The PDK used here is ASAP7 with modified .lib files: the timing, capacitance and power values were changed, while the .lef, .gds and wire RC files are unchanged. All results below are for the modified .lib, and differ from what the original PDK gives.

**src/rtl/fifo_flex.sv**
```systemverilog
// rtl/fifo_flex.sv - parameterised FIFO with registered-read or first-word-fall-through output
module fifo_flex #(
  parameter int DATA_WIDTH = 8,
  parameter int ADDR_WIDTH = 4,
  parameter bit FWFT       = 1'b0,
  parameter int AFULL_LVL  = (1 << ADDR_WIDTH) - 2,
  parameter int AEMPTY_LVL = 2
) (
  input  logic                  clk,
  input  logic                  rst_n,
  input  logic                  push,
  input  logic                  pop,
  input  logic                  flush,
  input  logic                  clr_err,
  input  logic [DATA_WIDTH-1:0] data_in,
  output logic [DATA_WIDTH-1:0] data_out,
  output logic [ADDR_WIDTH:0]   count,
  output logic                  empty,
  output logic                  full,
  output logic                  almost_empty,
  output logic                  almost_full,
  output logic                  overflow,
  output logic                  underflow
);

  localparam int DEPTH = 1 << ADDR_WIDTH;
  localparam logic [ADDR_WIDTH:0] DEPTH_C  = (ADDR_WIDTH+1)'(DEPTH);
  localparam logic [ADDR_WIDTH:0] AFULL_C  = (ADDR_WIDTH+1)'(AFULL_LVL);
  localparam logic [ADDR_WIDTH:0] AEMPTY_C = (ADDR_WIDTH+1)'(AEMPTY_LVL);
  localparam logic [ADDR_WIDTH-1:0] PTR_ONE = {{(ADDR_WIDTH-1){1'b0}}, 1'b1};
  localparam logic [ADDR_WIDTH:0]   CNT_ONE = {{ADDR_WIDTH{1'b0}}, 1'b1};

  logic [DATA_WIDTH-1:0] mem_q [DEPTH];

  logic [ADDR_WIDTH-1:0] wr_ptr_q, wr_ptr_d;
  logic [ADDR_WIDTH-1:0] rd_ptr_q, rd_ptr_d;
  logic [ADDR_WIDTH:0]   count_q, count_d;
  logic                  ovf_q, ovf_d;
  logic                  udf_q, udf_d;
  logic                  push_ok, pop_ok;

  // Status flags are decoded from the registered count only.
  assign empty        = (count_q == '0);
  assign full         = (count_q == DEPTH_C);
  assign almost_empty = (count_q <= AEMPTY_C);
  assign almost_full  = (count_q >= AFULL_C);
  assign count        = count_q;
  assign overflow     = ovf_q;
  assign underflow    = udf_q;

  assign push_ok = push & ~full;
  assign pop_ok  = pop & ~empty;

  always_comb begin
    wr_ptr_d = wr_ptr_q;
    rd_ptr_d = rd_ptr_q;
    count_d  = count_q;
    if (flush) begin
      wr_ptr_d = '0;
      rd_ptr_d = '0;
      count_d  = '0;
    end else begin
      if (push_ok) wr_ptr_d = wr_ptr_q + PTR_ONE;
      if (pop_ok)  rd_ptr_d = rd_ptr_q + PTR_ONE;
      if (push_ok && !pop_ok) count_d = count_q + CNT_ONE;
      else if (pop_ok && !push_ok) count_d = count_q - CNT_ONE;
    end
  end

  // A push dropped while a pop frees a slot (and vice versa) is not an error.
  always_comb begin
    ovf_d = (ovf_q & ~clr_err) | (push & full & ~pop_ok);
    udf_d = (udf_q & ~clr_err) | (pop & empty & ~push_ok);
  end

  always_ff @(posedge clk or posedge rst_n) begin
    if (rst_n) begin
      wr_ptr_q <= '0;
      rd_ptr_q <= '0;
      count_q  <= '0;
      ovf_q    <= 1'b0;
      udf_q    <= 1'b0;
    end else begin
      wr_ptr_q <= wr_ptr_d;
      rd_ptr_q <= rd_ptr_d;
      count_q  <= count_d;
      ovf_q    <= ovf_d;
      udf_q    <= udf_d;
    end
  end

  always_ff @(posedge clk) begin
    if (push_ok && !flush) mem_q[wr_ptr_q] <= data_in;
  end

  generate
    if (FWFT) begin : g_fwft
      assign data_out = empty ? '0 : mem_q[rd_ptr_q];
    end else begin : g_reg
      logic [DATA_WIDTH-1:0] data_q, data_d;

      always_comb begin
        data_d = data_q;
        if (flush) data_d = '0;
        else if (pop_ok) data_d = mem_q[rd_ptr_q];
      end

      always_ff @(posedge clk or posedge rst_n) begin
        if (rst_n) data_q <= '0;
        else       data_q <= data_d;
      end

      assign data_out = data_q;
    end
  endgenerate

endmodule

```
**config.mk**
```make
export PLATFORM = asap7
export DESIGN_NAME = fifo_flex
export DESIGN_NICKNAME = d
export VERILOG_FILES = /design/src/rtl/fifo_flex.sv
export SDC_FILE = /design/constraint.sdc
export NUM_CORES = 1
export LEC_CHECK = 0
export BC_NLDM_LIB_FILES = /design/modified/asap7sc7p5t_AO_RVT_FF_nldm_211120.lib /design/modified/asap7sc7p5t_INVBUF_RVT_FF_nldm_220122.lib /design/modified/asap7sc7p5t_OA_RVT_FF_nldm_211120.lib /design/modified/asap7sc7p5t_SIMPLE_RVT_FF_nldm_211120.lib /design/modified/asap7sc7p5t_SEQ_RVT_FF_nldm_220123.lib
export BUFFER_PORTS_ARGS = -buffer_cell BUFx2_ASAP7_75t_R
export CAP_MARGIN = 40
export CORE_UTILIZATION = 41
export CORNER = BC
export DETAILED_ROUTE_END_ITERATION = 10
export GPL_ROUTABILITY_DRIVEN = 0
export GPL_TIMING_DRIVEN = 0
export PLACE_DENSITY_LB_ADDON = 0.05
export RECOVER_POWER = 25
export SYNTH_ARGS = -nofsm -noshare
export SYNTH_HDL_FRONTEND = slang
export SYNTH_SLANG_ARGS = --single-unit
export TNS_END_PERCENT = 1
```
**constraint.sdc**
```tcl
# times in ps, capacitances in fF
create_clock -name clk -period 655 [get_ports clk]
set_input_delay 131 -clock clk [delete_from_list [all_inputs] [get_ports clk]]
set_output_delay 131 -clock clk [all_outputs]
set_load 5 [all_outputs]
```
**asap7_excerpts/config.mk**
```make
# Excerpt of asap7/config.mk
# A value set with ?= is a default, which the design's own settings replace.
export DONT_USE_CELLS          = *x1p*_ASAP7* *xp*_ASAP7*
export DONT_USE_CELLS          += SDF* ICG*
export MIN_ROUTING_LAYER       ?= M2
export MIN_CLK_ROUTING_LAYER   ?= M4
export MAX_ROUTING_LAYER       ?= M7
```
**asap7_excerpts/tech.lef**
```lef
# Excerpt of asap7/lef/asap7_tech_1x_201209.lef
LAYER M2
  TYPE ROUTING ;
  DIRECTION HORIZONTAL ;
  WIDTH 0.018 ;
  PITCH 0.045 0.036 ;
END M2
LAYER M3
  TYPE ROUTING ;
  DIRECTION VERTICAL ;
  PITCH 0.036 ;
  WIDTH 0.018 ;
END M3
LAYER M4
  TYPE ROUTING ;
  DIRECTION HORIZONTAL ;
  PITCH 0.048 ;
  WIDTH 0.024 ;
END M4
LAYER M5
  TYPE ROUTING ;
  DIRECTION VERTICAL ;
  PITCH 0.048 ;
  WIDTH 0.024 ;
END M5
LAYER M6
  TYPE ROUTING ;
  DIRECTION HORIZONTAL ;
  PITCH 0.064 ;
  WIDTH 0.032 ;
END M6
LAYER M7
  TYPE ROUTING ;
  DIRECTION VERTICAL ;
  PITCH 0.064 ;
  WIDTH 0.032 ;
  TYPE ROUTING ;
  DIRECTION VERTICAL ;
END M7
# Excerpt of asap7/lef/asap7sc7p5t_28_R_1x_220121a.lef
SITE asap7sc7p5t
  CLASS CORE ;
  SIZE 0.054 BY 0.270 ;
END asap7sc7p5t
```
**asap7_excerpts/setRC.tcl**
```tcl
# Excerpt of asap7/setRC.tcl
# kohm/um and fF/um, for estimates until the routed wires are extracted.
set_layer_rc -layer M2 -resistance 4.62311E-02 -capacitance 1.84542E-01
set_layer_rc -layer M3 -resistance 3.63251E-02 -capacitance 1.53955E-01
set_layer_rc -layer M4 -resistance 2.03083E-02 -capacitance 1.89434E-01
set_layer_rc -layer M5 -resistance 1.93005E-02 -capacitance 1.71593E-01
set_layer_rc -layer M6 -resistance 1.18619E-02 -capacitance 1.76146E-01
set_layer_rc -layer M7 -resistance 1.25311E-02 -capacitance 1.47030E-01
set_wire_rc -signal -resistance 3.23151E-02 -capacitance 1.73323E-01
set_wire_rc -clock -resistance 5.13971E-02 -capacitance 1.44549E-01
```
**asap7_excerpts/modified/cells.lib**
```liberty
/* modified .lib (not the original values) */
/* Excerpt of the modified library that the flow read. Cells: for some kinds of gate, the type with
   the most instances after synthesis of the first run. It also covers part of the worst setup path
   after layout of the first run. Delay tables are given for some arcs of that path, cut to the rows
   and columns near its slews and loads. Where several tables fit an arc's edges, the slowest sets
   its delay; tables that set no delay on this path are left out. Further tables are examples, with
   their first few index points only. Units and nominal conditions, the same in each file, are given
   once. Everything else is left out. */
/* /design/modified/asap7sc7p5t_AO_RVT_FF_nldm_211120.lib (modified) */
library (asap7sc7p5t_AO_RVT_FF_nldm_211120) {
  delay_model : table_lookup;
  capacitive_load_unit (1,ff);
  leakage_power_unit : "1pW";
  time_unit : "1ps";
  voltage_unit : "1V";
  input_threshold_pct_fall : 50;
  input_threshold_pct_rise : 50;
  nom_voltage : 0.77;
  output_threshold_pct_fall : 50;
  output_threshold_pct_rise : 50;
  slew_lower_threshold_pct_fall : 10;
  slew_lower_threshold_pct_rise : 10;
  slew_upper_threshold_pct_fall : 90;
  slew_upper_threshold_pct_rise : 90;
  lu_table_template (delay_template_7x7_x1) {
    variable_1 : input_net_transition;
    variable_2 : total_output_net_capacitance;
  }
  power_lut_template (power_template_7x7_x1) {
    variable_1 : input_transition_time;
    variable_2 : total_output_net_capacitance;
  }
  cell (AO21x1_ASAP7_75t_R) {
    area : 0.08748;
    leakage_power () {
      value : 97.598;
    }
    pin (Y) {
      direction : output;
      function : "(A1 * A2) + (B)";
      internal_power () {
        related_pin : "B";
        when : "(!A1 * !A2)";
        rise_power (power_template_7x7_x1) {
          index_1 ("5, 10");
          index_2 ("0.72, 1.44");
          values ( \
            "0.127054, 0.133031", \
            "0.120954, 0.125872" \
          );
        }
      }
    }
    pin (A1) {
      direction : input;
      capacitance : 0.75021;
      rise_capacitance : 0.75021;
      fall_capacitance : 0.740032;
    }
    pin (A2) {
      direction : input;
      capacitance : 0.767349;
      rise_capacitance : 0.767349;
      fall_capacitance : 0.767141;
    }
    pin (B) {
      direction : input;
      capacitance : 0.7677;
      rise_capacitance : 0.75845;
      fall_capacitance : 0.7677;
    }
  }
  cell (AOI21x1_ASAP7_75t_R) {
    area : 0.11664;
    pin (Y) {
      direction : output;
      function : "(!A1 * !B) + (!A2 * !B)";
      timing () {
        related_pin : "A2";
        timing_sense : negative_unate;
        timing_type : combinational;
        cell_fall (delay_template_7x7_x1) {
          index_1 ("40, 80");
          index_2 ("5.76, 11.52, 23.04");
          values ( \
            "28.0714, 42.5954, 71.12", \
            "34.4506, 51.3866, 81.1675" \
          );
        }
      }
    }
    pin (A1) {
      direction : input;
      capacitance : 1.50015;
      rise_capacitance : 1.48017;
      fall_capacitance : 1.50015;
    }
    pin (A2) {
      direction : input;
      capacitance : 1.31862;
      rise_capacitance : 1.3175;
      fall_capacitance : 1.31862;
    }
    pin (B) {
      direction : input;
      capacitance : 1.50236;
      rise_capacitance : 1.50236;
      fall_capacitance : 1.49935;
    }
  }
}
/* /design/modified/asap7sc7p5t_INVBUF_RVT_FF_nldm_220122.lib (modified) */
library (asap7sc7p5t_INVBUF_RVT_FF_nldm_211120) {
  lu_table_template (delay_template_7x7_x1) {
    variable_1 : input_net_transition;
    variable_2 : total_output_net_capacitance;
  }
  cell (BUFx2_ASAP7_75t_R) {
    area : 0.0729;
    leakage_power () {
      value : 102.635;
    }
    pin (Y) {
      direction : output;
      function : "A";
      timing () {
        related_pin : "A";
        timing_sense : positive_unate;
        timing_type : combinational;
        cell_fall (delay_template_7x7_x1) {
          index_1 ("40, 80");
          index_2 ("5.76, 11.52");
          values ( \
            "40.5621, 50.2759", \
            "50.1705, 60.1532" \
          );
        }
      }
    }
    pin (A) {
      direction : input;
      capacitance : 0.698221;
      rise_capacitance : 0.698221;
      fall_capacitance : 0.697814;
    }
  }
  cell (INVx1_ASAP7_75t_R) {
    area : 0.04374;
    leakage_power () {
      value : 28.3761;
    }
    pin (Y) {
      direction : output;
      function : "!A";
      timing () {
        related_pin : "A";
        timing_sense : negative_unate;
        timing_type : combinational;
        cell_rise (delay_template_7x7_x1) {
          index_1 ("10, 20, 40");
          index_2 ("1.44, 2.88, 5.76");
          values ( \
            "12.0182, 17.2458, 27.6573", \
            "15.8298, 22.0218, 32.4387", \
            "21.0791, 29.3738, 41.9338" \
          );
        }
      }
    }
    pin (A) {
      direction : input;
      capacitance : 0.635856;
      rise_capacitance : 0.635821;
      fall_capacitance : 0.635856;
    }
  }
}
/* /design/modified/asap7sc7p5t_OA_RVT_FF_nldm_211120.lib (modified) */
library (asap7sc7p5t_OA_RVT_FF_nldm_211120) {
  lu_table_template (delay_template_7x7_x1) {
    variable_1 : input_net_transition;
    variable_2 : total_output_net_capacitance;
  }
  cell (OA211x2_ASAP7_75t_R) {
    area : 0.11664;
    leakage_power () {
      value : 125.252;
    }
    pin (Y) {
      direction : output;
      function : "(A1 * B * C) + (A2 * B * C)";
    }
    pin (A1) {
      direction : input;
      capacitance : 0.503284;
      rise_capacitance : 0.499074;
      fall_capacitance : 0.503284;
    }
    pin (A2) {
      direction : input;
      capacitance : 0.53049;
      rise_capacitance : 0.530162;
      fall_capacitance : 0.53049;
    }
    pin (B) {
      direction : input;
      capacitance : 0.406426;
      rise_capacitance : 0.406426;
      fall_capacitance : 0.400171;
    }
    pin (C) {
      direction : input;
      capacitance : 0.415953;
      rise_capacitance : 0.415953;
      fall_capacitance : 0.408402;
    }
  }
  cell (OA21x2_ASAP7_75t_R) {
    area : 0.10206;
    pin (Y) {
      direction : output;
      function : "(A1 * B) + (A2 * B)";
      timing () {
        related_pin : "A1";
        timing_sense : positive_unate;
        timing_type : combinational;
        cell_fall (delay_template_7x7_x1) {
          index_1 ("10, 20, 40");
          index_2 ("1.44, 2.88");
          values ( \
            "26.0001, 29.572", \
            "29.1668, 32.7276", \
            "34.1725, 37.849" \
          );
        }
      }
    }
    pin (A1) {
      direction : input;
      capacitance : 0.575072;
      rise_capacitance : 0.567412;
      fall_capacitance : 0.575072;
    }
    pin (A2) {
      direction : input;
      capacitance : 0.603096;
      rise_capacitance : 0.603096;
      fall_capacitance : 0.603032;
    }
    pin (B) {
      direction : input;
      capacitance : 0.591779;
      rise_capacitance : 0.591779;
      fall_capacitance : 0.585204;
    }
  }
}
/* /design/modified/asap7sc7p5t_SIMPLE_RVT_FF_nldm_211120.lib (modified) */
library (asap7sc7p5t_SIMPLE_RVT_FF_nldm_250407) {
  lu_table_template (delay_template_7x7) {
    variable_1 : input_net_transition;
    variable_2 : total_output_net_capacitance;
  }
  power_lut_template (power_template_7x7) {
    variable_1 : input_transition_time;
    variable_2 : total_output_net_capacitance;
  }
  cell (AND3x1_ASAP7_75t_R) {
    area : 0.08748;
    cell_leakage_power : 54.81;
    leakage_power () {
      value : 54.81;
    }
    pin (Y) {
      direction : output;
      function : "(A * B * C)";
      timing () {
        related_pin : "C";
        timing_sense : positive_unate;
        timing_type : combinational;
        cell_fall (delay_template_7x7) {
          index_1 ("20, 40, 80");
          index_2 ("0.72, 1.44, 2.88");
          values ( \
            "19.0098, 21.3699, 25.6176", \
            "23.8108, 26.2564, 30.575", \
            "30.3784, 32.9761, 37.3933" \
          );
        }
      }
    }
    pin (A) {
      direction : input;
      capacitance : 0.855852;
      rise_capacitance : 0.854673;
      fall_capacitance : 0.855852;
    }
    pin (B) {
      direction : input;
      capacitance : 0.802306;
      rise_capacitance : 0.802306;
      fall_capacitance : 0.787672;
    }
    pin (C) {
      direction : input;
      capacitance : 0.845496;
      rise_capacitance : 0.845496;
      fall_capacitance : 0.829856;
    }
  }
  cell (FAx1_ASAP7_75t_R) {
    area : 0.20412;
    cell_leakage_power : 143.976;
    leakage_power () {
      value : 143.976;
    }
    pin (CON) {
      direction : output;
      function : "(!A * !B) + (!A * !CI) + (!B * !CI)";
      timing () {
        related_pin : "CI";
        timing_sense : negative_unate;
        timing_type : combinational;
        when : "(!A * B)";
        cell_rise (delay_template_7x7) {
          index_1 ("40, 80, 160");
          index_2 ("0.72, 1.44, 2.88, 5.76");
          values ( \
            "34.0956, 41.096, 53.0655, 75.3314", \
            "44.1767, 53.3574, 68.8492, 94.4096", \
            "58.5056, 70.2097, 90.2309, 123.242" \
          );
        }
      }
    }
    pin (SN) {
      direction : output;
      function : "(A * B * !CI) + (A * !B * CI) + (!A * B * CI) + (!A * !B * !CI)";
    }
    pin (A) {
      direction : input;
      capacitance : 2.738;
      rise_capacitance : 2.738;
      fall_capacitance : 2.73548;
    }
    pin (B) {
      direction : input;
      capacitance : 3.00425;
      rise_capacitance : 2.99987;
      fall_capacitance : 3.00425;
    }
    pin (CI) {
      direction : input;
      capacitance : 2.21273;
      rise_capacitance : 2.20971;
      fall_capacitance : 2.21273;
    }
  }
  cell (NAND2x1_ASAP7_75t_R) {
    area : 0.08748;
    cell_leakage_power : 85.4367;
    leakage_power () {
      value : 85.4367;
    }
    pin (Y) {
      direction : output;
      function : "(!A) + (!B)";
      timing () {
        related_pin : "A";
        timing_sense : negative_unate;
        timing_type : combinational;
        cell_rise (delay_template_7x7) {
          index_1 ("5, 10");
          index_2 ("0.72, 1.44");
          values ( \
            "11.9426, 15.0261", \
            "14.4667, 17.5686" \
          );
        }
      }
      internal_power () {
        related_pin : "B";
        rise_power (power_template_7x7) {
          index_1 ("5, 10");
          index_2 ("0.72, 1.44");
          values ( \
            "0.349639, 0.382269", \
            "0.318892, 0.347201" \
          );
        }
      }
    }
    pin (A) {
      direction : input;
      capacitance : 1.21925;
      rise_capacitance : 1.21925;
      fall_capacitance : 1.1812;
    }
    pin (B) {
      direction : input;
      capacitance : 1.22102;
      rise_capacitance : 1.2192;
      fall_capacitance : 1.22102;
    }
  }
  cell (NOR2x1_ASAP7_75t_R) {
    area : 0.08748;
    cell_leakage_power : 31.6523;
    leakage_power () {
      value : 31.6523;
    }
    pin (Y) {
      direction : output;
      function : "(!A * !B)";
      timing () {
        related_pin : "A";
        timing_sense : negative_unate;
        timing_type : combinational;
        cell_rise (delay_template_7x7) {
          index_1 ("5, 10, 20");
          index_2 ("0.72, 1.44");
          values ( \
            "7.75681, 9.91643", \
            "9.1501, 11.3786", \
            "10.9451, 13.6021" \
          );
        }
      }
    }
    pin (A) {
      direction : input;
      capacitance : 1.29643;
      rise_capacitance : 1.25277;
      fall_capacitance : 1.29643;
    }
    pin (B) {
      direction : input;
      capacitance : 1.31399;
      rise_capacitance : 1.31399;
      fall_capacitance : 1.31165;
    }
  }
  cell (OR3x1_ASAP7_75t_R) {
    area : 0.08748;
    cell_leakage_power : 95.3768;
    leakage_power () {
      value : 95.3768;
    }
    pin (Y) {
      direction : output;
      function : "(A) + (B) + (C)";
      timing () {
        related_pin : "C";
        timing_sense : positive_unate;
        timing_type : combinational;
        cell_fall (delay_template_7x7) {
          index_1 ("10, 20, 40");
          index_2 ("0.72, 1.44");
          values ( \
            "33.4246, 37.5817", \
            "36.183, 40.321", \
            "40.3158, 44.5903" \
          );
        }
      }
    }
    pin (A) {
      direction : input;
      capacitance : 0.634084;
      rise_capacitance : 0.634084;
      fall_capacitance : 0.632893;
    }
    pin (B) {
      direction : input;
      capacitance : 0.594791;
      rise_capacitance : 0.583416;
      fall_capacitance : 0.594791;
    }
    pin (C) {
      direction : input;
      capacitance : 0.62688;
      rise_capacitance : 0.614168;
      fall_capacitance : 0.62688;
    }
  }
  cell (TIEHIx1_ASAP7_75t_R) {
    area : 0.04374;
    cell_leakage_power : 0.994573;
    leakage_power () {
      value : 0.994573;
    }
    pin (H) {
      direction : output;
      function : "1";
    }
  }
  cell (XNOR2x2_ASAP7_75t_R) {
    area : 0.16038;
    cell_leakage_power : 222.286;
    leakage_power () {
      value : 222.286;
    }
    pin (Y) {
      direction : output;
      function : "(A * B) + (!A * !B)";
      timing () {
        related_pin : "A";
        timing_sense : non_unate;
        timing_type : combinational;
        cell_rise (delay_template_7x7) {
          index_1 ("5, 10");
          index_2 ("1.44, 2.88, 5.76");
          values ( \
            "26.9559, 29.9035, 35.1955", \
            "28.4579, 31.4125, 36.6993" \
          );
        }
      }
    }
    pin (A) {
      direction : input;
      capacitance : 1.14717;
      rise_capacitance : 1.14038;
      fall_capacitance : 1.14717;
    }
    pin (B) {
      direction : input;
      capacitance : 1.0752;
      rise_capacitance : 1.0752;
      fall_capacitance : 0.97331;
    }
  }
}
/* /design/modified/asap7sc7p5t_SEQ_RVT_FF_nldm_220123.lib (modified) */
library (asap7sc7p5t_SEQ_RVT_FF_nldm_220123) {
  lu_table_template (delay_template_7x7) {
    variable_1 : input_net_transition;
    variable_2 : total_output_net_capacitance;
  }
  power_lut_template (passive_power_template_7x1) {
    variable_1 : input_transition_time;
  }
  cell (DFFASRHQNx1_ASAP7_75t_R) {
    area : 0.37908;
    pin (QN) {
      direction : output;
      function : "IQN";
      timing () {
        related_pin : "CLK";
        timing_sense : non_unate;
        timing_type : rising_edge;
        cell_rise (delay_template_7x7) {
          index_1 ("20, 40, 80");
          index_2 ("5.76, 11.52");
          values ( \
            "87.9213, 112.002", \
            "93.6556, 117.727", \
            "101.161, 125.245" \
          );
        }
      }
    }
    pin (CLK) {
      direction : input;
      capacitance : 0.52831;
      rise_capacitance : 0.52831;
      fall_capacitance : 0.528106;
    }
    pin (D) {
      direction : input;
      capacitance : 0.6546;
      rise_capacitance : 0.6546;
      fall_capacitance : 0.651537;
    }
    pin (RESETN) {
      direction : input;
      capacitance : 0.843054;
      rise_capacitance : 0.843054;
      fall_capacitance : 0.840318;
    }
    pin (SETN) {
      direction : input;
      capacitance : 1.22268;
      rise_capacitance : 1.22022;
      fall_capacitance : 1.22268;
    }
    ff (IQN,IQNN) {
      clear : "!SETN";
      clocked_on : "CLK";
      next_state : "!D";
      preset : "!RESETN";
    }
  }
  cell (DFFHQNx1_ASAP7_75t_R) {
    area : 0.2916;
    leakage_power () {
      value : 110.01;
    }
    pin (QN) {
      direction : output;
      function : "IQN";
    }
    pin (CLK) {
      direction : input;
      capacitance : 0.54811;
      rise_capacitance : 0.543321;
      fall_capacitance : 0.54811;
      internal_power () {
        when : "(!D * !QN)";
        fall_power (passive_power_template_7x1) {
          index_1 ("5, 10");
          values ( \
            "1.01461, 1.00642" \
          );
        }
      }
    }
    pin (D) {
      direction : input;
      capacitance : 0.652417;
      rise_capacitance : 0.652417;
      fall_capacitance : 0.650219;
    }
    ff (IQN,IQNN) {
      clocked_on : "CLK";
      next_state : "!D";
    }
  }
}
```
(results with the modified .lib)
# --- Yosys cells after proc, flatten, opt, wreduce, memory -nomap -nowiden ---
# Memory sizes are Yosys's and may differ from the RTL's.
# Index checks and enable logic that the tools add are counted.
classes:
  add_sub_neg: 4
  magnitude_cmp: 2
  eq_ne: 1
  mux: 11
  bitwise: 15
  n_reduce_logical: 10
op_table:
  columns: ["cell", "count"]
  rows:
  - ["$mux 4", 4]
  - ["$mux 8", 2]
  - ["$mux 5", 3]
  - ["$add 4x1->4 const B", 2]
  - ["$and 1x1->1", 8]
  - ["$add 5x1->5 const B", 1]
  - ["$eq 5x5->1 const B", 1]
  - ["$ge 5x4->1 const B", 1]
  - ["$le 5x2->1 const B", 1]
  - ["$logic_not 5->1", 1]
  - ["$not 1->1", 5]
  - ["$sub 5x1->5 const B", 1]
  - ["$reduce_bool 2->1", 2]
  - ["$logic_and 1x1->1", 3]
  - ["$logic_not 1->1", 3]
  - ["$reduce_bool 3->1", 1]
  - ["$mux 1", 2]
  - ["$or 1x1->1", 2]
word_totals:
  register_bits: 23
  mem_bits_rw: 128
  inputBits: 14
  output_inout_bits: 19
  wordCells: 50
  memories: 1
memory_table:
  columns: ["name", "words", "width", "rd", "rd_clocked_by_memory_dff", "write_ports", "line", "source"]
  rows:
  - ["mem_q", 16, 8, 1, 0, 1, "33", "logic [DATA_WIDTH-1:0] mem_q [DEPTH];"]

# --- Logic depth before layout (Yosys ltp) ---
# Gate-level depths: netlist of the first run.
depth:
  word_depth: 8
  mapped_depth: 13
  ltp_nobuf: 11

# --- Worst setup path after synthesis of the first run ---
# OpenSTA, ideal clock, no wires.
synth_timing:
  kind: "input to register"
  start: "input push"
  end: "register count_q[3], in the netlist count[3]"
  setup_ps: 21.8
  arrival_time_ps: 487.7
  required_ps: 633.2
  slack_ps: 145.5
  path_stages: 12
  path_buffers: 1
  path_cell_list: "INVx2 > AOI21x1 > BUFx6f > AND2x2 > INVx1 > FAx1 > FAx1 > INVx1 > AND3x1 > OR2x2 > OA211x2 > OA21x2"
synth_via:
  elab_chain_len: 4
  word_cells_on_any_way: 7
  classes_between: "mux (2); bitwise (1); reduce/logical (4)"
synth_rtl:
  columns: ["item", "line", "source"]
  rows:
  - ["start: declaration", "11", "input logic push,"]
  - ["$and 1x1->1 *", "51", "assign push_ok = push & ~full;"]
  - ["$logic_and 1x1->1 / $logic_not 1->1 (equally long branches)", "65, 66", null]
  - ["$mux 5 / $logic_and 1x1->1 (equally long branches)", "65, 66", null]
  - ["$mux 5 / $reduce_bool 3->1 (equally long branches)", null, null]
  - ["end signal: assignment", "86", "count_q <= count_d;"]
  - ["end: declaration", "37", "logic [ADDR_WIDTH:0] count_q, count_d;"]
# Mark *: on every way between the ends. The rest lies on a longest branch, timed or not.
# A chain may end at the register's enable or synchronous reset.

# --- Final worst setup path of the first run ---
layout_timing:
  start: "register count_q[2], in the netlist count[2]"
  end: "register count_q[3], in the netlist count[3]"
layout_via:
  elab_chain_len: 7
  word_cells_on_any_way: 16
  classes_between: "add/sub (2); eq/ne (1); mux (3); bitwise (4); reduce/logical (6)"
layout_rtl:
  columns: ["item"]
  rows:
  - ["parallel branches: the longest is 7 deep, another holds $sub 5x1->5"]
# Several ways; the timed one is not identified. The select of a mux whose other input is x is not followed.

# --- The excerpt's cells in the synthesized netlist of the first run ---
synth_cells_by_type:
  columns: ["cell_type", "count", "total_area_um2"]
  rows:
  - ["DFFHQNx1", 128, 37.325]
  - ["NAND2x1", 116, 10.148]
  - ["AO21x1", 106, 9.273]
  - ["NOR2x1", 102, 8.923]
  - ["INVx1", 82, 3.587]
  - ["OA211x2", 60, 6.998]
  - ["OA21x2", 41, 4.184]
  - ["BUFx2", 33, 2.406]
  - ["DFFASRHQNx1", 23, 8.719]
  - ["AND3x1", 19, 1.662]
  - ["OR3x1", 13, 1.137]
  - ["XNOR2x2", 4, 0.642]
  - ["FAx1", 2, 0.408]
  - ["AOI21x1", 2, 0.233]
  - ["TIEHIx1", 1, 0.044]
  - ["other types (21)", 103, 12.174]
  - ["total", 835, 107.863]

# --- Cell delays on the worst setup path of the routed design of the first run ---
# Extracted parasitics: loads include the wires, and delays are computed at the effective capacitance, not at the whole load.
layout_launch:
  kind: "register to register"
  launch_clk_at_ps: 98.4
layout_path_arcs:
  columns: ["cell_type", "pins", "edges", "input_wire_delay_ps", "input_transition_ps", "fanout", "output_load_fF", "arc_delay_ps"]
  rows:
  - ["DFFASRHQNx1", "CLK->QN", "rise->rise", 0.0, 20.5, 7, 8.27, 98.1]
  - ["AND4x1", "C->Y", "rise->rise", 0.8, 87.8, 7, 7.66, 60.2]
  - ["AOI21x1", "A2->Y", "rise->fall", 2.3, 64.7, 8, 7.11, 35.3]
  - ["BUFx2", "A->Y", "fall->fall", 0.7, 54.2, 10, 9.53, 49.8]
  - ["AND2x2", "A->Y", "fall->fall", 0.4, 40.5, 3, 4.63, 35.5]
  - ["INVx1", "A->Y", "fall->rise", 0.1, 19.3, 1, 2.33, 19.3]
  - ["FAx1", "CI->CON", "rise->fall", 0.2, 25.4, 3, 3.76, 43.9]
  - ["FAx1", "CI->CON", "fall->rise", 0.3, 76.8, 3, 2.68, 65.4]
  - ["INVx1", "A->Y", "rise->fall", 0.2, 86.6, 2, 1.77, 25.5]
  - ["AND3x1", "C->Y", "fall->fall", 0.1, 34.8, 2, 1.34, 24.6]
  - ["OR3x1", "C->Y", "fall->fall", 0.0, 11.6, 1, 0.52, 32.7]
  - ["OA211x2", "B->Y", "fall->fall", 0.0, 13.6, 1, 0.70, 38.6]
  - ["OA21x2", "A1->Y", "fall->fall", 0.1, 13.3, 1, 0.70, 25.2]
layout_path_end:
  arrival_time_ps: 657.6
  required_ps: 751.4
  slack_ps: 93.8

(results with the modified .lib)
==> impl_metrics.ini, run 1 <==
[drt]
final_wirelength_um = 2760
ant_nets = 0
drc_errors = 0
drtIter0Drc = 137
dr_total_vias = 7710
drt_first_pass_iters = 4
vias_per_cell = 7.43
routedWlPerCell_um = 2.66

[synthesis]
synth-seq-cells = 151
syn_area_um2 = 108
synth_commonest_cells = DFFHQNx1_ASAP7_75t_R, NAND2x1_ASAP7_75t_R, AO21x1_ASAP7_75t_R
synthesis.instances = 835
synth.yosys.warnings = 1
synthAdderAreaFrac = 0.00378
synth_largest_area_cell = DFFHQNx1_ASAP7_75t_R
ys_top_cells_by_area = DFFHQNx1_ASAP7_75t_R, NAND2x1_ASAP7_75t_R, AO21x1_ASAP7_75t_R
synth_largest_type_area_fraction = 0.346
synth_cell_type_count = 36
ys_async_sr_fraction = 0.152
main_combinational_cell_family_by_area_after_synthesis = simple AND/OR/NAND/NOR gates
mean_cell_area_of_the_mapped_netlist_um2 = 0.129
synth.most_common_cell = DFFHQNx1_ASAP7_75t_R
synth_compound_gate_area_share = 0.228
xor_and_xnor_area_share_after_synthesis = 0.00595
synth_simple_gate_area_frac = 0.237
yosys_most_used_dff = DFFHQNx1_ASAP7_75t_R
seq_total_area_yosys = 0.427

[timing]
unrepaired_setup_endpoints_after_global_routing = false
fin_clk_skew_ps = 8.50
worst_slew_pin_slew_ps = 214
fin_crit_sh = 0.857
max_freq_ghz = 1.78
setup_violations = 0
final.hold.worst_slack_ps = 49.4
drv_slew = 0
slew_headroom = 0.332
hold_viol = 0
final.min_clock_period_ps = 561
tns_ps = 0

[worst_setup_path]
slowest_stage = DFFASRHQNx1_ASAP7_75t_R
crit_type = reg -> reg
worst_setup_path_startpoint = count[2]$_DFFE_PP0P_
maximum_net_fanout_on_the_critical_path = 10
timing.critical_path.arrival_ps = 658
reg2reg_from = count[2]$_DFFE_PP0P_
biggest_cell_delay_along_the_critical_path_ps = 98
timing.critical_path.to_type = flip-flop
crit_path_cell_chain = AND4x1 > AOI21x1 > BUFx2 > AND2x2 > INVx1 > FAx1 > FAx1 > INVx1 > AND3x1 > OR3x1 > OA211x2 > OA21x2
crit_path_start_kind = flip-flop
worst_ep_required_time_ps = 751
worst-r2r-cell-count = 12

[grt]
maximum_number_of_pins_on_one_net_before_global_route_repair = 24
gr-usage-all-layers = 0.102
grt_pass1_vias = 6874
grt_pass1_wl_um = 4020
gr-total-overflow = 0

[pwr]
total_power_mw = 1.63
power_leakage_nw = 76.2
power_density_nw_per_um2 = 13400
max-vdd-ir-drop_mv = 3.82

[status]
status = finished, final reports clean

[final_layout]
insertedDiodeCount = 0
multi_input_comb_area_um2 = 51.0
post_route_cells_drive_above_1_share = 0.303
sequential_cell_area_um2 = 46.0
areaGrowthSynthToFinish_pct = 12.7
filler_instances = 1322
finalNetCount = 923

[hold_path]
min_delay_path_depth = 2
hold_path_startpoint = flush
min_path_type = in -> reg

[clock_tree]
holdBufCountCts = 0
numClockSinks = 151
cts_max_path_buffers = 2
worst_setup_hold_path_clk_slew_ps = 21
post_cts_resized = 0
worst_skew_pair.late_latency_ps = 101
clock_buffers_created_by_tritoncts = 17
post-cts-setup-buffers = 0
cell_at_the_root_of_the_clock_tree = BUFx4_ASAP7_75t_R
cts_tree = done
h-tree-depth = 4

[die]
dieWidth_um = 18.2
coreArea_um2 = 257
die_h_um = 18.2
initial_core_utilization = 0.419
num_rows = 59
die_area_um2 = 332
io_pins = 33

[placed_design]
count_of_buffers_inserted_at_the_top_level_ports = 31
dpl.hpwl_um = 2030

[flow_run]
max_cap_violations = 0
worst max-delay path, delay by kind of cell, from the launching register on:
family	cells	cell delay (ps)
flip-flops	1	98
buffers and inverters	3	95
AND/OR/NAND/NOR	4	153
AO/OA/AOI/OAI	3	99
adder cells (fa/ha/maj)	2	109
sequential cells by signal (all words and copies together), names as in the netlist:
signal	cells
underflow	1
data_out	8
overflow	1
count	5
rd_ptr_q	4
wr_ptr_q	4
mem_q	128
final timing paths:
path | slack, ps | to
max reg2reg | 94 | count[3]$_DFFE_PP0P_
min | 49 | count[4]$_DFFE_PP0P_
min reg2reg | 69 | overflow$_DFF_PP0_
min in group asynchronous | 68 | rd_ptr_q[0]$_DFFE_PP0P_
max in group asynchronous | 535 | wr_ptr_q[2]$_DFFE_PP0P_
max | 94 | count[3]$_DFFE_PP0P_
per-layer routing:
metal	up-vias	wire, um	GRT usage
M1	2901	-	-
M2	4330	1120	0.240
M3	426	1360	0.208
M4	53	220	0.0291
M5	0	51	0.0198
M6	0	0	0
M7	-	0	0
per-stage QoR:
step | setup WS (ps) | instance area, um2 | cells | util
floorplan | 145 | 109 | 857 | -
global placement | 100 | 115 | 1006 | 0.445
detailed placement | 91.5 | 115 | 1006 | 0.445
CTS | 117 | 122 | 1038 | 0.475
global route | 73.3 | 122 | 1038 | 0.473
finish | 93.8 | 122 | 1038 | 0.473
layout by cell type, fill, tap and decap left out, types with 2 or more instances in the layout:
cell                      count
OR2x2_ASAP7_75t_R             7
OR4x1_ASAP7_75t_R             6
BUFx10_ASAP7_75t_R           16
CKINVDCx5p33_ASAP7_75t_R      3
AOI21x1_ASAP7_75t_R           2
AND5x1_ASAP7_75t_R            3
INVx1_ASAP7_75t_R            82
XNOR2x2_ASAP7_75t_R           4
NAND2x1_ASAP7_75t_R         116
OA21x2_ASAP7_75t_R           41
OA31x2_ASAP7_75t_R            3
CKINVDCx6p67_ASAP7_75t_R      4
OA211x2_ASAP7_75t_R          60
AO21x1_ASAP7_75t_R          107
AND4x1_ASAP7_75t_R            9
BUFx3_ASAP7_75t_R            15
FAx1_ASAP7_75t_R              2
OR3x1_ASAP7_75t_R            13
CKINVDCx8_ASAP7_75t_R         3
NOR2x1_ASAP7_75t_R          102
TIEHIx1_ASAP7_75t_R          23
AO33x2_ASAP7_75t_R            6
OA33x2_ASAP7_75t_R           10
AO32x1_ASAP7_75t_R            2
AND3x1_ASAP7_75t_R           19
BUFx6f_ASAP7_75t_R           13
DFFASRHQNx1_ASAP7_75t_R      23
DFFHQNx1_ASAP7_75t_R        128
INVx3_ASAP7_75t_R             2
BUFx2_ASAP7_75t_R            74
AND2x2_ASAP7_75t_R           10
INVx4_ASAP7_75t_R             2
power breakdown:
group / switching, mW / total [mW] / internal, mW / leakage, nW
clock network: 0.180 / 0.485 / 0.305 / 5.67
logic: 0.237 / 0.489 / 0.252 / 56.3
registers: 0.0504 / 0.656 / 0.606 / 14.2
total: 0.467 / 1.63 / 1.16 / 76.2
logic make-up (layout without fill, tap and decap cells):
kind of cell	Yosys count	in the layout
other	1	23
AO/OA/AOI/OAI	235	235
adder cells (fa/ha/maj)	2	2
AND/OR/NAND/NOR	286	286
buffers and inverters	156	219
flip-flops	151	151
XOR/XNOR	4	4
final cells by class:
cell class	count	area share
clock inverter	13	0.0294
timing repair buffer	31	0.0186
sequential	151	0.379
tie	23	0.00827
multi-input combinational	527	0.419
inverter	84	0.0306
clock buffer	19	0.0327
buffer	72	0.0543
tap	118	0.0283
Power figures use the tool's default switching activity.
==> run 2, diff against run 1 <==
--- a/config.mk
+++ b/config.mk
@@ -8,7 +8,7 @@
 export BC_NLDM_LIB_FILES = /design/modified/asap7sc7p5t_AO_RVT_FF_nldm_211120.lib /design/modified/asap7sc7p5t_INVBUF_RVT_FF_nldm_220122.lib /design/modified/asap7sc7p5t_OA_RVT_FF_nldm_211120.lib /design/modified/asap7sc7p5t_SIMPLE_RVT_FF_nldm_211120.lib /design/modified/asap7sc7p5t_SEQ_RVT_FF_nldm_220123.lib
 export BUFFER_PORTS_ARGS = -buffer_cell BUFx2_ASAP7_75t_R
 export CAP_MARGIN = 40
-export CORE_UTILIZATION = 41
+export CORE_UTILIZATION = 60
 export CORNER = BC
 export DETAILED_ROUTE_END_ITERATION = 10
 export GPL_ROUTABILITY_DRIVEN = 0
(results with the modified .lib)
==> impl_metrics.ini, run 2 (same netlist as run 1, synthesis figures left out) <==
[drt]
vias_per_cell = 7.60
final_wirelength_um = 2490
routedWlPerCell_um = 2.45
drtIter0Drc = 219
drc_errors = 0
drt_first_pass_iters = 6
dr_total_vias = 7740
ant_nets = 0

[hold_path]
min_path_type = in -> reg

[placed_design]
dpl.hpwl_um = 1840
count_of_buffers_inserted_at_the_top_level_ports = 31

[worst_setup_path]
worst_ep_required_time_ps = 748
timing.critical_path.arrival_ps = 658
crit_type = reg -> reg
crit_path_start_kind = flip-flop
timing.critical_path.to_type = flip-flop
maximum_net_fanout_on_the_critical_path = 10

[timing]
worst_slew_pin_slew_ps = 213
slew_headroom = 0.335
fin_clk_skew_ps = 7.03
final.min_clock_period_ps = 565
max_freq_ghz = 1.77
hold_viol = 0
final.hold.worst_slack_ps = 52.5
unrepaired_setup_endpoints_after_global_routing = false
drv_slew = 0
setup_violations = 0
fin_crit_sh = 0.862
tns_ps = 0

[final_layout]
post_route_cells_drive_above_1_share = 0.302
areaGrowthSynthToFinish_pct = 10.9
finalNetCount = 923
filler_instances = 944
insertedDiodeCount = 0
largest-register = mem_q
largest_register_ff_count = 128
layout.cells.most_common_list = DFFHQNx1_ASAP7_75t_R, NAND2x1_ASAP7_75t_R, AO21x1_ASAP7_75t_R
mostFrequentLayoutCell = DFFHQNx1_ASAP7_75t_R

[clock_tree]
post-cts-setup-buffers = 0
cts_tree = done
cell_at_the_root_of_the_clock_tree = BUFx4_ASAP7_75t_R
worst_setup_hold_path_clk_slew_ps = 18
cts_max_path_buffers = 2
holdBufCountCts = 0
post_cts_resized = 0
worst_skew_pair.late_latency_ps = 99
clock_buffers_created_by_tritoncts = 17
h-tree-depth = 4
numClockSinks = 151

[die]
coreArea_um2 = 176
num_rows = 49
dieWidth_um = 15.4
initial_core_utilization = 0.611
die_area_um2 = 237
die_h_um = 15.4
io_pins = 33

[flow_run]
max_cap_violations = 0

[pwr]
power_density_nw_per_um2 = 14000
max-vdd-ir-drop_mv = 4.07
power_leakage_nw = 77.2

[status]
status = finished, final reports clean

[grt]
grt_pass1_vias = 7085
gr-usage-all-layers = 0.127
maximum_number_of_pins_on_one_net_before_global_route_repair = 24
gr-total-overflow = 0
grt_pass1_wl_um = 3760
[run 2: cell count changes in the layout (fill, tap and decap cells not counted), moves of 2 or more]
cell,before,now
BUFx2_ASAP7_75t_R,74,71
BUFx24_ASAP7_75t_R,1,3
BUFx3_ASAP7_75t_R,15,17
CKINVDCx5p33_ASAP7_75t_R,3,0
CKINVDCx6p67_ASAP7_75t_R,4,0
CKINVDCx8_ASAP7_75t_R,3,0
INVx1_ASAP7_75t_R,82,85
INVx5_ASAP7_75t_R,0,3
[run 2: per-layer routing]
metal | routed length [um] | up-vias | track usage
M5 | 86 | 2 | 0.0385
M4 | 294 | 80 | 0.0293
M7 | 0 | - | 0
M1 | - | 2901 | -
M2 | 887 | 4163 | 0.289
M6 | 0 | 0 | 0
M3 | 1220 | 594 | 0.260
[run 2: final cells by class]
class	instances	area [um2]	share of cell area
repair buffers	31	2.26	0.0189
well taps	98	2.86	0.0239
inverters	84	3.72	0.0311
multi-input cells	527	51.2	0.428
tie cells	23	1.01	0.00841
clock inverters	10	0.816	0.00683
plain buffers	72	6.71	0.0561
clock buffers	22	5.03	0.0421
flip-flops and latches	151	46.0	0.385
[run 2: worst max-delay path: stages, from the launching register on]
cell	delay [ps]
DFFASRHQNx1_ASAP7_75t_R	98
AND4x1_ASAP7_75t_R	62
AOI21x1_ASAP7_75t_R	36
BUFx2_ASAP7_75t_R	50
AND2x2_ASAP7_75t_R	35
INVx1_ASAP7_75t_R	20
FAx1_ASAP7_75t_R	45
FAx1_ASAP7_75t_R	65
INVx1_ASAP7_75t_R	26
AND3x1_ASAP7_75t_R	25
OR3x1_ASAP7_75t_R	33
OA211x2_ASAP7_75t_R	39
OA21x2_ASAP7_75t_R	25
[run 2: report_power, final]
| part | total [mW] | switching (mW) | internal [mW] |
|---|---|---|---|
| combinational | 0.490 | 0.235 | 0.255 |
| sequential | 0.658 | 0.0518 | 0.607 |
| clock | 0.525 | 0.155 | 0.370 |
| total | 1.67 | 0.441 | 1.23 |
[run 2: worst paths after layout]
| path | start | endpoint | slack (ps) | cells past startpoint |
|---|---|---|---|---|
| worst max-delay path | count[2]$_DFFE_PP0P_ | count[3]$_DFFE_PP0P_ | 90 | 12 |
| worst min-delay path | flush | count[4]$_DFFE_PP0P_ | 52 | 2 |
| worst max register to register | count[2]$_DFFE_PP0P_ | count[3]$_DFFE_PP0P_ | 90 | 12 |
| worst min register to register | overflow$_DFF_PP0_ | overflow$_DFF_PP0_ | 70 | 2 |
| max in group asynchronous | rst_n | count[3]$_DFFE_PP0P_ | 534 | 2 |
| min in group asynchronous | rst_n | data_out[5]$_DFFE_PP0P_ | 71 | 2 |
[run 2: stage by stage]
stage	utilization	setup WS [ps]	std cells	power [mW]	instance area, um2
final	0.678	90.1	1018	1.67	120
after global routing	0.678	73.6	1018	1.70	120
after CTS	0.679	120	1018	1.67	120
after detailed placement	0.646	94.6	986	1.16	114
after global placement	0.646	101	986	1.16	114
after floorplan	-	145	857	1.08	109
==> run 3, diff against run 2 <==
--- a/config.mk
+++ b/config.mk
@@ -11,9 +11,8 @@
 export CORE_UTILIZATION = 60
 export CORNER = BC
 export DETAILED_ROUTE_END_ITERATION = 10
-export GPL_ROUTABILITY_DRIVEN = 0
 export GPL_TIMING_DRIVEN = 0
-export PLACE_DENSITY_LB_ADDON = 0.05
+export PLACE_DENSITY = 0.88
 export RECOVER_POWER = 25
 export SYNTH_ARGS = -nofsm -noshare
 export SYNTH_HDL_FRONTEND = slang
(results with the modified .lib)
==> impl_metrics.ini, run 3 (same netlist as run 1, synthesis figures left out) <==
[final_layout]
post_route_cells_drive_above_1_share = 0.303
finalNetCount = 923
areaGrowthSynthToFinish_pct = 11.1
insertedDiodeCount = 0
largest-register = mem_q
mostFrequentLayoutCell = DFFHQNx1_ASAP7_75t_R
design_area_um2 = 120
largest_register_ff_count = 128
layout.cells.most_common_list = DFFHQNx1_ASAP7_75t_R, NAND2x1_ASAP7_75t_R, AO21x1_ASAP7_75t_R

[placed_design]
placedInstanceArea_um2 = 114
dpl.hpwl_um = 1680
count_of_buffers_inserted_at_the_top_level_ports = 31
place.gp.congestion = 0.602

[pwr]
max-vdd-ir-drop_mv = 4.65
clock_power_share = 0.297
power.internal_mw = 1.18
power_density_nw_per_um2 = 13500
switching_share = 0.273
power_leakage_nw = 76.4
p_switching_mw = 0.443
combinationalPowerShare = 0.297
pwr-share-seq = 0.406

[flow_run]
max_cap_violations = 0

[drt]
routedWlPerCell_um = 2.23
drt_first_pass_iters = 4
routed-wl-m4_um = 265
wire_length_on_m2_um = 816
dr_total_vias = 7696
ant_nets = 0
final_wirelength_um = 2270
vias_per_cell = 7.56
drc_errors = 0
wl_m3_um = 1140
drtIter0Drc = 214

[timing]
setup_violations = 0
fin_clk_skew_ps = 7.25
hold_viol = 0
max_freq_ghz = 1.75
fin_crit_sh = 0.872
tns_ps = 0
worst_slew_pin_slew_ps = 198
final.min_clock_period_ps = 571
slew_headroom = 0.381
unrepaired_setup_endpoints_after_global_routing = false
drv_slew = 0

[clock_tree]
post_cts_resized = 0
holdBufCountCts = 0
cts_tree = done
worst_setup_hold_path_clk_slew_ps = 19
cell_at_the_root_of_the_clock_tree = BUFx4_ASAP7_75t_R
worst_skew_pair.late_latency_ps = 98
h-tree-depth = 4
numClockSinks = 151
clock_buffers_created_by_tritoncts = 17
cts_max_path_buffers = 2
post-cts-setup-buffers = 0

[die]
num_rows = 49
io_pins = 33
coreArea_um2 = 176
initial_core_utilization = 0.611
die_area_um2 = 237
die_h_um = 15.4
dieWidth_um = 15.4

[worst_setup_path]
timing.critical_path.to_type = flip-flop
crit_path_cell_chain = AND4x1 > AOI21x1 > BUFx2 > AND2x2 > INVx1 > FAx1 > FAx1 > INVx1 > AND3x1 > OR3x1 > OA211x2 > OA21x2
timing.critical_path.arrival_ps = 664
slowest_stage = DFFASRHQNx1_ASAP7_75t_R
worstPathBufferInverterCount = 3
crit_path_start_kind = flip-flop
cell_type_group_with_the_largest_total_delay_on_the_critical_path = simple AND/OR/NAND/NOR gates
worst_ep_required_time_ps = 748
maximum_net_fanout_on_the_critical_path = 10
biggest_cell_delay_along_the_critical_path_ps = 96
crit_type = reg -> reg

[grt]
gr-usage-all-layers = 0.116
gr-total-overflow = 0
maximum_number_of_pins_on_one_net_before_global_route_repair = 24
grt_pass1_wl_um = 3510
grt_pass1_vias = 6826

[hold_path]
min_path_type = in -> reg

[status]
status = finished, final reports clean
==> run 3: cell count changes in the layout (fill, tap and decap cells not counted), sizes merged <==
cell,previous run,this run
INV,94,92
CKINVDC,0,4
BUF,125,123
==> run 3: worst register-to-register path: stages, from the launching register on <==
cell	delay, ps
DFFASRHQNx1_ASAP7_75t_R	96
AND4x1_ASAP7_75t_R	62
AOI21x1_ASAP7_75t_R	37
BUFx2_ASAP7_75t_R	51
AND2x2_ASAP7_75t_R	37
INVx1_ASAP7_75t_R	20
FAx1_ASAP7_75t_R	44
FAx1_ASAP7_75t_R	69
INVx1_ASAP7_75t_R	28
AND3x1_ASAP7_75t_R	26
OR3x1_ASAP7_75t_R	33
OA211x2_ASAP7_75t_R	39
OA21x2_ASAP7_75t_R	26
==> run 3: stage by stage <==
step	hold WS (ps)	worst slack (ps)	cells	util	total power, mW
floorplan	67.6	145	857	-	1.08
global placement	67.7	96.0	986	0.646	1.15
detailed placement	68.8	90.3	986	0.646	1.16
CTS	52.4	116	1018	0.681	1.62
global route	49.9	73.7	1018	0.679	1.65
finish	53.5	83.6	1018	0.679	1.62
==> run 3: area by class of cell <==
class / count / area (um2)
clock buffers: 20 / 4.27
tie cells: 23 / 1.01
repair buffers: 31 / 2.26
fillers: 851 / 56.6
multi-input cells: 527 / 51.0
clock inverters: 12 / 2.00
inverters: 84 / 3.72
well taps: 98 / 2.86
plain buffers: 72 / 6.68
flip-flops and latches: 151 / 46.0
==> run 3: worst paths after layout <==
kind | start | to | slack, ps | cells after the start
min | flush | count[4]$_DFFE_PP0P_ | 53 | 2
min reg2reg | underflow$_DFF_PP0_ | underflow$_DFF_PP0_ | 69 | 2
max | count[2]$_DFFE_PP0P_ | count[3]$_DFFE_PP0P_ | 84 | 12
max in group asynchronous | rst_n | wr_ptr_q[1]$_DFFE_PP0P_ | 539 | 2
max reg2reg | count[2]$_DFFE_PP0P_ | count[3]$_DFFE_PP0P_ | 84 | 12
min in group asynchronous | rst_n | data_out[7]$_DFFE_PP0P_ | 72 | 2
==> run 3: routing by layer <==
metal,track usage,share of wire,vias to the layer above
M1,-,-,2901
M2,0.265,0.36,4144
M3,0.242,0.50,585
M4,0.0323,0.12,66
M5,0.0259,0.022,0
M6,0,0,0
M7,0,0,-
==> run 3: power by group through the flow <==
stage                     Combinational, mW  Clock (mW)  Sequential (mW)
after global placement                0.476           0            0.676
after detailed placement              0.480           0            0.677
after CTS                             0.482       0.481            0.659
final                                 0.482       0.482            0.658
after floorplan                       0.409           0            0.672
after global routing                  0.495       0.493            0.661
